File: src/rtl/ex_pkg.sv
`default_nettype none
// ============================================================================
//  Module   : ex_pkg
//  Purpose  : Shared types and constants for the execute-stage controller.
//  Revision : 1.0 - initial release
// ============================================================================
package ex_pkg;

    localparam int OP_W = 3;
    localparam int RA_W = 5;

    // Operand source encoding for the ALU operand muxes
    localparam logic [1:0] FWD_RF = 2'd0;
    localparam logic [1:0] FWD_EX = 2'd1;
    localparam logic [1:0] FWD_WB = 2'd2;

    typedef struct packed {
        logic            valid;
        logic [RA_W-1:0] rd;
        logic            we;
    } stage_t;

endpackage
`default_nettype wire

File: src/rtl/fwd_unit.sv
`default_nettype none
// ============================================================================
//  Module   : fwd_unit
//  Purpose  : Operand source select for one ALU operand (rs vs in-flight rd).
//  Revision : 1.0 - initial release
// ============================================================================
module fwd_unit #(
    parameter int RA_W = 5
) (
    input  logic [RA_W-1:0] i_rs,
    input  logic            i_ex_valid,
    input  logic            i_ex_we,
    input  logic [RA_W-1:0] i_ex_rd,
    input  logic            i_wb_valid,
    input  logic            i_wb_we,
    input  logic [RA_W-1:0] i_wb_rd,
    output logic [1:0]      o_sel
);
    import ex_pkg::*;

    // EX is younger than WB, so it wins when both match; x0 is hardwired zero
    always_comb begin
        o_sel = FWD_RF;
        if (i_rs == '0)
            o_sel = FWD_RF;
        else if (i_ex_valid && i_ex_we && (i_ex_rd == i_rs))
            o_sel = FWD_EX;
        else if (i_wb_valid && i_wb_we && (i_wb_rd == i_rs))
            o_sel = FWD_WB;
    end

endmodule
`default_nettype wire

File: src/rtl/ex_stage_ctrl.sv
`default_nettype none
// ============================================================================
//  Module   : ex_stage_ctrl
//  Purpose  : Execute-stage issue/sequencing control: EX/WB occupancy,
//             forwarding selects, decode back-pressure, flush, stall count.
//  Revision : 1.0 - initial release
// ============================================================================
module ex_stage_ctrl #(
    parameter int OP_W  = ex_pkg::OP_W,
    parameter int RA_W  = ex_pkg::RA_W,
    parameter int CNT_W = 16
) (
    input  logic             clk,
    input  logic             rst,
    input  logic             dec_valid,
    output logic             dec_ready,
    input  logic [OP_W-1:0]  dec_alu_op,
    input  logic [RA_W-1:0]  dec_rs1,
    input  logic [RA_W-1:0]  dec_rs2,
    input  logic [RA_W-1:0]  dec_rd,
    input  logic             dec_we,
    input  logic             flush,
    input  logic             wb_ack,
    output logic             ex_load,
    output logic             ex_valid,
    output logic [OP_W-1:0]  ex_alu_op,
    output logic [RA_W-1:0]  ex_rd,
    output logic             ex_we,
    output logic [1:0]       fwd_sel1,
    output logic [1:0]       fwd_sel2,
    output logic             wb_valid,
    output logic [RA_W-1:0]  wb_rd,
    output logic             wb_we,
    output logic [CNT_W-1:0] stall_cnt
);
    import ex_pkg::*;

    stage_t           r_ex;
    stage_t           r_wb;
    logic [OP_W-1:0]  r_ex_op;
    logic [1:0]       r_fwd1;
    logic [1:0]       r_fwd2;
    logic [CNT_W-1:0] r_stall_cnt;

    logic       w_wb_free;
    logic       w_ex_adv;
    logic       w_ready;
    logic       w_load;
    logic       w_move;
    logic [1:0] w_sel1;
    logic [1:0] w_sel2;

    assign w_wb_free = !r_wb.valid || wb_ack;
    assign w_ex_adv  = r_ex.valid && w_wb_free;
    // Ready is forced low during reset so no output toggles while rst is held
    assign w_ready   = !rst && !flush && (!r_ex.valid || w_ex_adv);
    assign w_load    = dec_valid && w_ready;
    assign w_move    = w_ex_adv && !flush;

    fwd_unit #(.RA_W(RA_W)) u_fwd1 (
        .i_rs       (dec_rs1),
        .i_ex_valid (r_ex.valid),
        .i_ex_we    (r_ex.we),
        .i_ex_rd    (r_ex.rd),
        .i_wb_valid (r_wb.valid),
        .i_wb_we    (r_wb.we),
        .i_wb_rd    (r_wb.rd),
        .o_sel      (w_sel1)
    );

    fwd_unit #(.RA_W(RA_W)) u_fwd2 (
        .i_rs       (dec_rs2),
        .i_ex_valid (r_ex.valid),
        .i_ex_we    (r_ex.we),
        .i_ex_rd    (r_ex.rd),
        .i_wb_valid (r_wb.valid),
        .i_wb_we    (r_wb.we),
        .i_wb_rd    (r_wb.rd),
        .o_sel      (w_sel2)
    );

    always_ff @(posedge clk) begin
        if (rst) begin
            r_ex        <= '0;
            r_wb        <= '0;
            r_ex_op     <= '0;
            r_fwd1      <= FWD_RF;
            r_fwd2      <= FWD_RF;
            r_stall_cnt <= '0;
        end else begin
            if (w_load) begin
                r_ex    <= '{valid: 1'b1, rd: dec_rd, we: dec_we};
                r_ex_op <= dec_alu_op;
                r_fwd1  <= w_sel1;
                r_fwd2  <= w_sel2;
            end else if (flush || w_ex_adv) begin
                r_ex.valid <= 1'b0;
                r_ex.we    <= 1'b0;
            end

            // A flushed EX entry never moves, so its write cannot reach WB
            if (w_move) begin
                r_wb <= r_ex;
            end else if (wb_ack) begin
                r_wb.valid <= 1'b0;
                r_wb.we    <= 1'b0;
            end

            if (dec_valid && !w_ready && (r_stall_cnt != {CNT_W{1'b1}}))
                r_stall_cnt <= r_stall_cnt + 1'b1;
        end
    end

    assign dec_ready = w_ready;
    assign ex_load   = w_load;
    assign ex_valid  = r_ex.valid;
    assign ex_alu_op = r_ex_op;
    assign ex_rd     = r_ex.rd;
    assign ex_we     = r_ex.we;
    assign fwd_sel1  = r_fwd1;
    assign fwd_sel2  = r_fwd2;
    assign wb_valid  = r_wb.valid;
    assign wb_rd     = r_wb.rd;
    assign wb_we     = r_wb.we;
    assign stall_cnt = r_stall_cnt;

endmodule
`default_nettype wire
File: config.mk
export PLATFORM = ihp-sg13g2
export DESIGN_NAME = ex_stage_ctrl
export DESIGN_NICKNAME = d
export VERILOG_FILES = /design/src/rtl/ex_pkg.sv /design/src/rtl/fwd_unit.sv /design/src/rtl/ex_stage_ctrl.sv
export SDC_FILE = /design/constraint.sdc
export NUM_CORES = 1
export LEC_CHECK = 0
export BUFFER_PORTS_ARGS = -buffer_cell sg13g2_buf_2
export CAP_MARGIN = 15
export CORE_MARGIN = 20
export CORE_UTILIZATION = 53
export CTS_CLUSTER_SIZE = 6
export DETAILED_ROUTE_END_ITERATION = 7
export GPL_TIMING_DRIVEN = 0
export PLACE_DENSITY = 0.82
export SETUP_SLACK_MARGIN = 0.4
export SLEW_MARGIN = 25
export SYNTH_ARGS = -nofsm -noshare
export SYNTH_HDL_FRONTEND = slang
export SYNTH_SLANG_ARGS = --single-unit
File: constraint.sdc
create_clock -name clk -period 1.6 [get_ports clk]
set_input_delay 0.32 -clock clk [delete_from_list [all_inputs] [get_ports clk]]
set_output_delay 0.32 -clock clk [all_outputs]
set_load 0.02 [all_outputs]
==> results.yml, run 1 <==
outcome:
  run_status: "finished, final reports clean"
clock_network:
  cts_buffers: 9
  cts_tree: "built"
  clkLatencyLatePin_ns: 0.22
  ctsHoldBuffers: 0
  clk_pin_slew_ns: 0.04
  clockBufferDepth: 2
  cts_root_buffer: "buf_4"
  cts.sinks: 37
  htreeDepth: 3
sta:
  worst_pin_slew_ns: 0.248
  max_freq_mhz: 785
  hold_violations: 0
  setup-tns-final_ns: 0
  finalCritPeriodShare_pct: 79.7
  fin_skew_ns: 0.00454
  drv_fanout: 0
  finalMaxSlewViolations: 0
  period_needed_ns: 1.27
  whs_ns: 0.206
  grt_setup_unrepaired: "true"
  relSlewSlack_pct: 90.1
  setup_viol: 0
global_route:
  grt_antenna_before_repair: 0
  grt_start_max_net_pins: 9
  grt_use_total_pct: 7.61
  overflow: 0
  first_global_vias: 1968
  grt_pass1_wl_um: 13000
critical_path:
  crit_path_max_fanout: 3
  endpoint_kind: "flop"
  cp-start-kind: "flop"
  critical_path_class: "flop to flop"
  cp.arrival_ns: 1.37
  cp.required_ns: 1.69
placed_design:
  place_inst: 326
  dpl-instance-area_um2: 4510
  dp_hpwl_um: 6200
  gp_congestion: 0.532
  port_buffers: 61
floorplanning:
  die_area_um2: 15100
  num_rows: 21
  tap_cells: 0
  core_area_um2: 6550
  pin_count: 63
  fp.dieH_um: 123
  start_util_pct: 55.4
  die_width_um: 123
cells_and_area:
  finalNetCount: 397
  fill_cells: 255
  area_growth_pct: 42.5
  antenna_cells: 0
  drive_above_1_share_pct: 27.5
  final_area_um2: 5170
  fin_cells: 378
logic_synthesis:
  synth-seq-cells: 37
  netlist_instances: 221
  yosysWarnings: 1
  synth_flop_cell: "dfrbpq_1"
  synth_cell_types: 31
  yosysSeqAreaShare_pct: 49.9
  syn_area_per_cell_um2: 16.4
  synth_area_um2: 3630
routing:
  first_iter_violations: 105
  first_pass_iters: 4
  finalWirelength_um: 8800
  wl_per_cell_um: 23.3
  wl_metal2_um: 5030
  drc: 0
  wl_metal4_um: 319
  via_count: 2034
  ant_nets: 0
  vias_per_cell: 5.38
  metal3_length_um: 3450
power_and_ir_drop:
  leakagePower_nw: 126
  finalPower_mw: 1.89
  ir_worst_vdd_v: 0.00557
  pwr_density_cell_nw_per_um2: 365
worst_hold_path:
  worstHoldPathType: "input port to flop"
flow_run:
  maxCapViolations: 0
layout make-up:
| cell class | instances | area [um2] | area share, % |
|---|---|---|---|
| Multi-Input combinational cell | 163 | 1660 | 32.1 |
| Clock buffer | 13 | 160 | 3.09 |
| Inverter | 10 | 56.2 | 1.09 |
| Tie cell | 37 | 269 | 5.19 |
| Clock inverter | 3 | 16.3 | 0.316 |
| Timing Repair Buffer | 105 | 1050 | 20.2 |
| Buffer | 10 | 140 | 2.70 |
| Sequential cell | 37 | 1830 | 35.3 |
registers in the layout (all words and copies together), names as in the netlist:
name and cells:
wb_we 1, fwd_sel2 2, ex_rd 5, ex_alu_op 3, fwd_sel1 2, ex_valid 1, ex_we 1, wb_valid 1
stall_cnt 16, wb_rd 5
metrics by stage:
stage | setup slack (ns) | util (%)
after floorplan | 0.406 | -
after global placement | 0.0688 | 67.9
after detailed placement | -0.0372 | 68.7
after CTS | 0.373 | 75.9
after global routing | 0.241 | 79.0
final | 0.326 | 79.0
cell usage after synthesis, types with 2 or more instances:
cell type   n  area [um2]
a21oi_1    29         263
buf_2       3        27.2
nand3b_1    4        50.8
nor2b_1     3        27.2
buf_1       5        36.3
and4_1      3        43.5
nor3_1      5        45.4
nand4_1    10         109
nor2_1      9        65.3
or3_1       4        50.8
a22oi_1     2        21.7
buf_8       2        47.2
xnor2_1    13         189
nand3_1     8        72.6
inv_1      10        54.4
dfrbpq_1   37        1810
and2_1      3        27.2
xor2_1     11         160
nor4_1      4        43.5
o21ai_1     9        81.6
and3_1      2        25.4
nand2_1    36         261
report_power, final:
group | switching, mW | internal (mW)
clock | 0.223 | 0.240
sequential | 0.00764 | 1.27
combinational | 0.0850 | 0.0669
final timing paths:
kind	from	end	slack [ns]	cells after the start
setup / recovery	wb_valid	fwd_sel1[1]	0.33	14
hold / removal	rst	stall_cnt[11]	0.21	2
setup reg to reg	wb_valid	fwd_sel1[1]	0.33	14
hold reg to reg	fwd_sel2[1]	fwd_sel2[1]	0.30	2
layer usage:
layer	global-route usage (%)	share of wire, %
Metal5	0	0
Metal2	21.0	57
Metal3	10.8	39
Metal4	0	3.6
placed cells by master (no fill, tap or decap), drive strengths merged:
cell,n
nor2b,3
nor2,10
or3,5
a21oi,30
xnor2,13
nand3b,4
nand4,10
and4,4
a22oi,2
nand2,36
xor2,11
tiehi,37
and2,4
inv,13
nand2b,1
dfrbpq,37
a221oi,1
nor3,5
nor4,4
nand3,8
buf,128
mux2,1
and3,2
o21ai,9
critical path, stage by stage, from the launching register on:
cell      delay [ns]
dfrbpq_2        0.19
nand3b_1        0.12
nand3_1         0.10
inv_2           0.04
buf_1           0.07
buf_1           0.06
buf_1           0.06
buf_1           0.07
buf_1           0.06
buf_1           0.06
buf_1           0.06
buf_1           0.08
nor2_2          0.06
nand2_1         0.06
o21ai_1         0.04
what timing repair did:
item,4_1_cts,5_1_grt
gates resized for setup,17,18
hold endpoints to repair,0,0
setup endpoints to repair,23,26
pin swaps,9,11
setup buffers,26,10
cells by family (layout without fill, tap and decap cells):
family	Yosys count	after routing	synth area share, %
mux	1	1	0.500
compound gates	42	42	10.9
flops	37	37	49.9
buf+inv	20	141	4.55
other cells	1	37	0.200
simple gates	96	96	24.3
xor+xnor	24	24	9.60
(Power assumes the default switching activity.)
==> run 2, diff against run 1 <==
- clock period: 1.6 -> 1.3 ns (I/O delays scaled with it)
==> run 2 against run 1 <==
Effect of this change:
- power increased by 26%
- register-to-register slack got worse by 0.29 ns
- wire length increased by 8.4%
- die area unchanged
- via count increased by 4.9%
- design area increased by 8.7%
- critical path depth decreased by 6
- sequential share of layout area decreased by 2.4 points
- critical endpoint is now stall_cnt[11]
- first-iteration DRC count increased by 19%
- core utilization increased by 6.9 points
- cell count increased by 2.4%
- flip-flop and latch count unchanged
==> results.yml, run 2 (synthesis gave the netlist of run 1 again) <==
routing:
  first_pass_iters: 4
  ant_nets: 0
  wl_per_cell_um: 24.6
  via_count: 2133
  drc: 0
  vias_per_cell: 5.51
  finalWirelength_um: 9530
  first_iter_violations: 125
sta:
  period_needed_ns: 1.26
  hold_violations: 0
  finalCritPeriodShare_pct: 97.0
  max_freq_mhz: 793
  setup_viol: 0
  grt_setup_unrepaired: "true"
  relSlewSlack_pct: 91.4
  finalMaxSlewViolations: 0
  setup-tns-final_ns: 0
  fin_skew_ns: 0.00632
  worst_pin_slew_ns: 0.215
  drv_fanout: 0
clock_network:
  cts_root_buffer: "buf_4"
  clockBufferDepth: 2
  clkLatencyLatePin_ns: 0.23
  clk_pin_slew_ns: 0.04
  cts_buffers: 9
  cts_tree: "built"
  cts.sinks: 37
  htreeDepth: 3
  ctsHoldBuffers: 0
critical_path:
  path_cells: "nand3b_1, buf_2, a21oi_2, buf_2, nand3_1, buf_2, o21ai_1, a21oi_1"
  path_common_cell: "buf_2"
  cp.required_ns: 1.41
  critPathMaxStageDelay_ns: 0.21
  critical_path.startpoint: "wb_valid"
  cp_slowest_cell: "dfrbpq_2"
  crit_buf_inv: 3
  cp-start-kind: "flop"
  crit_path_max_fanout: 5
  cpLargestDelayFamily: "buffers and inverters"
  endpoint_kind: "flop"
  cp.arrival_ns: 1.37
  critical_path_class: "flop to flop"
  rr_startpoint: "wb_valid"
cells_and_area:
  final_common_cell: "buf_2"
  fill_cells: 229
  drive_above_1_share_pct: 42.4
  area_growth_pct: 55.0
  finalNetCount: 406
  fin_cells: 387
  most-common-layout-cells: "buf_2 (67), tiehi (37), buf_1 (36)"
  largest_register_ffs: 16
  antenna_cells: 0
  multi_input_area_um2: 1800
  ff_latch_area_um2: 1850
global_route:
  grt_antenna_before_repair: 0
  overflow: 0
  grt_use_total_pct: 8.25
  grt_use_metal3_pct: 11.4
  grt_start_max_net_pins: 9
  grt_pass1_wl_um: 13900
  grt.busiest_layer: "Metal2"
  grt_util_metal4_pct: 0
  use_metal2_pct: 23.1
  first_global_vias: 2112
floorplanning:
  core_area_um2: 6550
  num_rows: 21
  pin_count: 63
  tap_cells: 0
  die_width_um: 123
  start_util_pct: 55.4
  die_area_um2: 15100
  fp.dieH_um: 123
worst_hold_path:
  worstHoldPathType: "input port to flop"
  worstHoldStart: "dec_alu_op[2]"
power_and_ir_drop:
  finalPower_mw: 2.37
  leakagePower_nw: 109
  ir_worst_vdd_v: 0.00746
  pwr_density_cell_nw_per_um2: 422
placed_design:
  port_buffers: 61
  gp_congestion: 0.534
  dp_hpwl_um: 6160
  place_inst: 326
outcome:
  run_status: "finished, final reports clean"
flow_run:
  maxCapViolations: 0
[run 2: area by class of cell]
type                            instances  area share (%)
Inverter                               10            1.00
Sequential cell                        37            32.9
Buffer                                 10            3.58
Tie cell                               37            4.77
Clock buffer                           13            2.84
Timing Repair Buffer                  114            22.6
Multi-Input combinational cell        163            32.0
Clock inverter                          3           0.290
[run 2: final timing paths]
path | endpoint | slack [ns] | depth (start not counted)
min reg2reg | fwd_sel2[1] | 0.29 | 2
min | ex_alu_op[2] | 0.21 | 3
max reg2reg | stall_cnt[11] | 0.04 | 8
max | stall_cnt[11] | 0.04 | 8
[run 2: worst reg2reg max path, delay by kind of cell (launching register included)]
kind	cells	stage delay, ns
buffers and inverters	3	0.39
AND/OR/NAND/NOR	2	0.27
AO/OA/AOI/OAI	3	0.27
flip-flops	1	0.21
[run 2: what timing repair did]
item                                    CTS  global route
cloned                                    0             0
gates resized for setup                  44            42
endpoints found under the setup margin   31            52
setup buffers                            35            10
pin swaps                                28            10
[run 2: power by group]
part | switching [mW] | internal [mW] | total, mW
sequential | 0.0112 | 1.56 | 1.57
clock | 0.282 | 0.295 | 0.577
combinational | 0.115 | 0.109 | 0.225
total | 0.409 | 1.97 | 2.37
[run 2: per-layer routing]
| layer | up-vias | routed length, um |
|---|---|---|
| Metal5 | - | 0 |
| Metal4 | 0 | 573 |
| Metal3 | 98 | 3590 |
| Metal2 | 953 | 5370 |
| Metal1 | 1082 | - |
[run 2: through the flow]
step	area, um2	util (%)	hold WS [ns]	setup WS, ns
2_1_floorplan	4000	-	0.317	0.160
3_3_place_gp	4560	69.5	0.273	-0.0358
3_5_place_dp	4610	70.4	0.279	-0.326
4_1_cts	5340	81.5	0.203	0.0974
5_1_grt	5630	85.9	0.190	-0.0505
6_report	5630	85.9	0.206	0.0396
==> run 3, diff against run 2 <==
- clock period: 1.3 -> 1.38 ns (I/O delays scaled with it)
==> run 3 against run 2 <==
Effect of this change:
- non-clock buffer count unchanged
- register-to-register slack improved by 0.10 ns
- global-route usage decreased by 0.34 points
- largest cell class unchanged
- sequential power decreased by 6%
- critical path depth increased by 1
- design area decreased by 1.9%
- core utilization decreased by 1.7 points
- clock skew increased by 0.0010 ns
- flip-flop and latch count unchanged
- clock power decreased by 4.5%
==> results.yml, run 3 (synthesis gave the netlist of run 1 again) <==
routing:
  finalWirelength_um: 9420
  wl_metal2_um: 5190
  wl_metal4_um: 459
  first_pass_iters: 4
  first_iter_violations: 160
  vias_per_cell: 5.55
  via_count: 2148
  wl_per_cell_um: 24.4
  drc: 0
  ant_nets: 0
  metal3_length_um: 3760
global_route:
  first_global_vias: 2039
  grt_pass1_wl_um: 13500
  grt_antenna_before_repair: 0
  grt_start_max_net_pins: 9
  overflow: 0
  grt_use_total_pct: 7.92
placed_design:
  dp_hpwl_um: 6270
  gp_congestion: 0.540
  port_buffers: 61
  place_inst: 326
  dpl-instance-area_um2: 4610
  dp_slack_ns: -0.229
sta:
  period_needed_ns: 1.24
  setup_viol: 0
  drv_fanout: 0
  grt_setup_unrepaired: "true"
  fin_skew_ns: 0.00737
  fin_ws_ns: 0.141
  finalMaxSlewViolations: 0
  max_freq_mhz: 807
  whs_ns: 0.164
  finalCritPeriodShare_pct: 89.8
  relSlewSlack_pct: 91.1
  setup-tns-final_ns: 0
  hold_violations: 0
  worst_pin_slew_ns: 0.223
cells_and_area:
  drive_above_1_share_pct: 38.8
  final_common_cell: "buf_2"
  antenna_cells: 0
  area_growth_pct: 52.0
  fin_cells: 387
  most-common-layout-cells: "buf_2 (68), buf_1 (43), tiehi (37)"
  largest_register_ffs: 16
  final_area_um2: 5520
  fin_util_pct: 84.2
  finalNetCount: 406
critical_path:
  cp.required_ns: 1.46
  crit_path_max_fanout: 5
  cp.arrival_ns: 1.32
  cp-start-kind: "flop"
  endpoint_kind: "flop"
  critical_path_class: "flop to flop"
power_and_ir_drop:
  ir_worst_vdd_v: 0.00517
  pwr_density_cell_nw_per_um2: 403
  leakagePower_nw: 113
  finalPower_mw: 2.23
floorplanning:
  pin_count: 63
  num_rows: 21
  die_area_um2: 15100
  tap_cells: 0
  fp.dieH_um: 123
  start_util_pct: 55.4
  die_width_um: 123
  core_area_um2: 6550
clock_network:
  clk_pin_slew_ns: 0.04
  cts_buffers: 9
  cts_root_buffer: "buf_4"
  cts.sinks: 37
  cts_tree: "built"
  clkLatencyLatePin_ns: 0.22
  ctsHoldBuffers: 0
  clockBufferDepth: 2
  htreeDepth: 3
outcome:
  run_status: "finished, final reports clean"
flow_run:
  maxCapViolations: 0
worst_hold_path:
  worstHoldPathType: "input port to flop"
## run 3: path summary, 6_finish.rpt
path              slack, ns             to  cells past startpoint         start
setup / recovery       0.14   stall_cnt[7]                      9  stall_cnt[3]
hold / removal         0.16  stall_cnt[11]                      2           rst
setup reg to reg       0.14   stall_cnt[7]                      9  stall_cnt[3]
hold reg to reg        0.28    fwd_sel2[1]                      2   fwd_sel2[1]
## run 3: cell type report
class	count	area (um2)
Buffer	10	201
Clock buffer	13	160
Clock inverter	3	16.3
Fill cell	229	1040
Inverter	10	56.2
Multi-Input combinational cell	163	1790
Sequential cell	37	1850
Tie cell	37	269
Timing Repair Buffer	114	1180
## run 3: repair_timing
action | in CTS | in global routing
gates resized for setup | 28 | 34
setup buffers | 30 | 15
pin swaps | 18 | 17
setup endpoints to repair | 31 | 38
## run 3: power by group
group / internal, mW / switching (mW)
logic: 0.0901 / 0.104
registers: 1.47 / 0.00990
clock network: 0.278 / 0.272
## run 3: per-layer routing
layer | vias up | track usage (%) | share of wire, %
Metal1 | 1079 | - | -
Metal2 | 972 | 21.7 | 55
Metal3 | 93 | 11.3 | 40
Metal4 | 4 | 0 | 4.9
Metal5 | - | 0 | 0.12
## run 3: worst max-delay path, stage by stage (launching register included)
cell and delay, ns:
dfrbpq_2 0.19, and4_2 0.19, and3_1 0.14, buf_8 0.08, and2_2 0.10, buf_8 0.07
buf_16 0.06, buf_8 0.06, a21oi_1 0.06, nor3_1 0.12
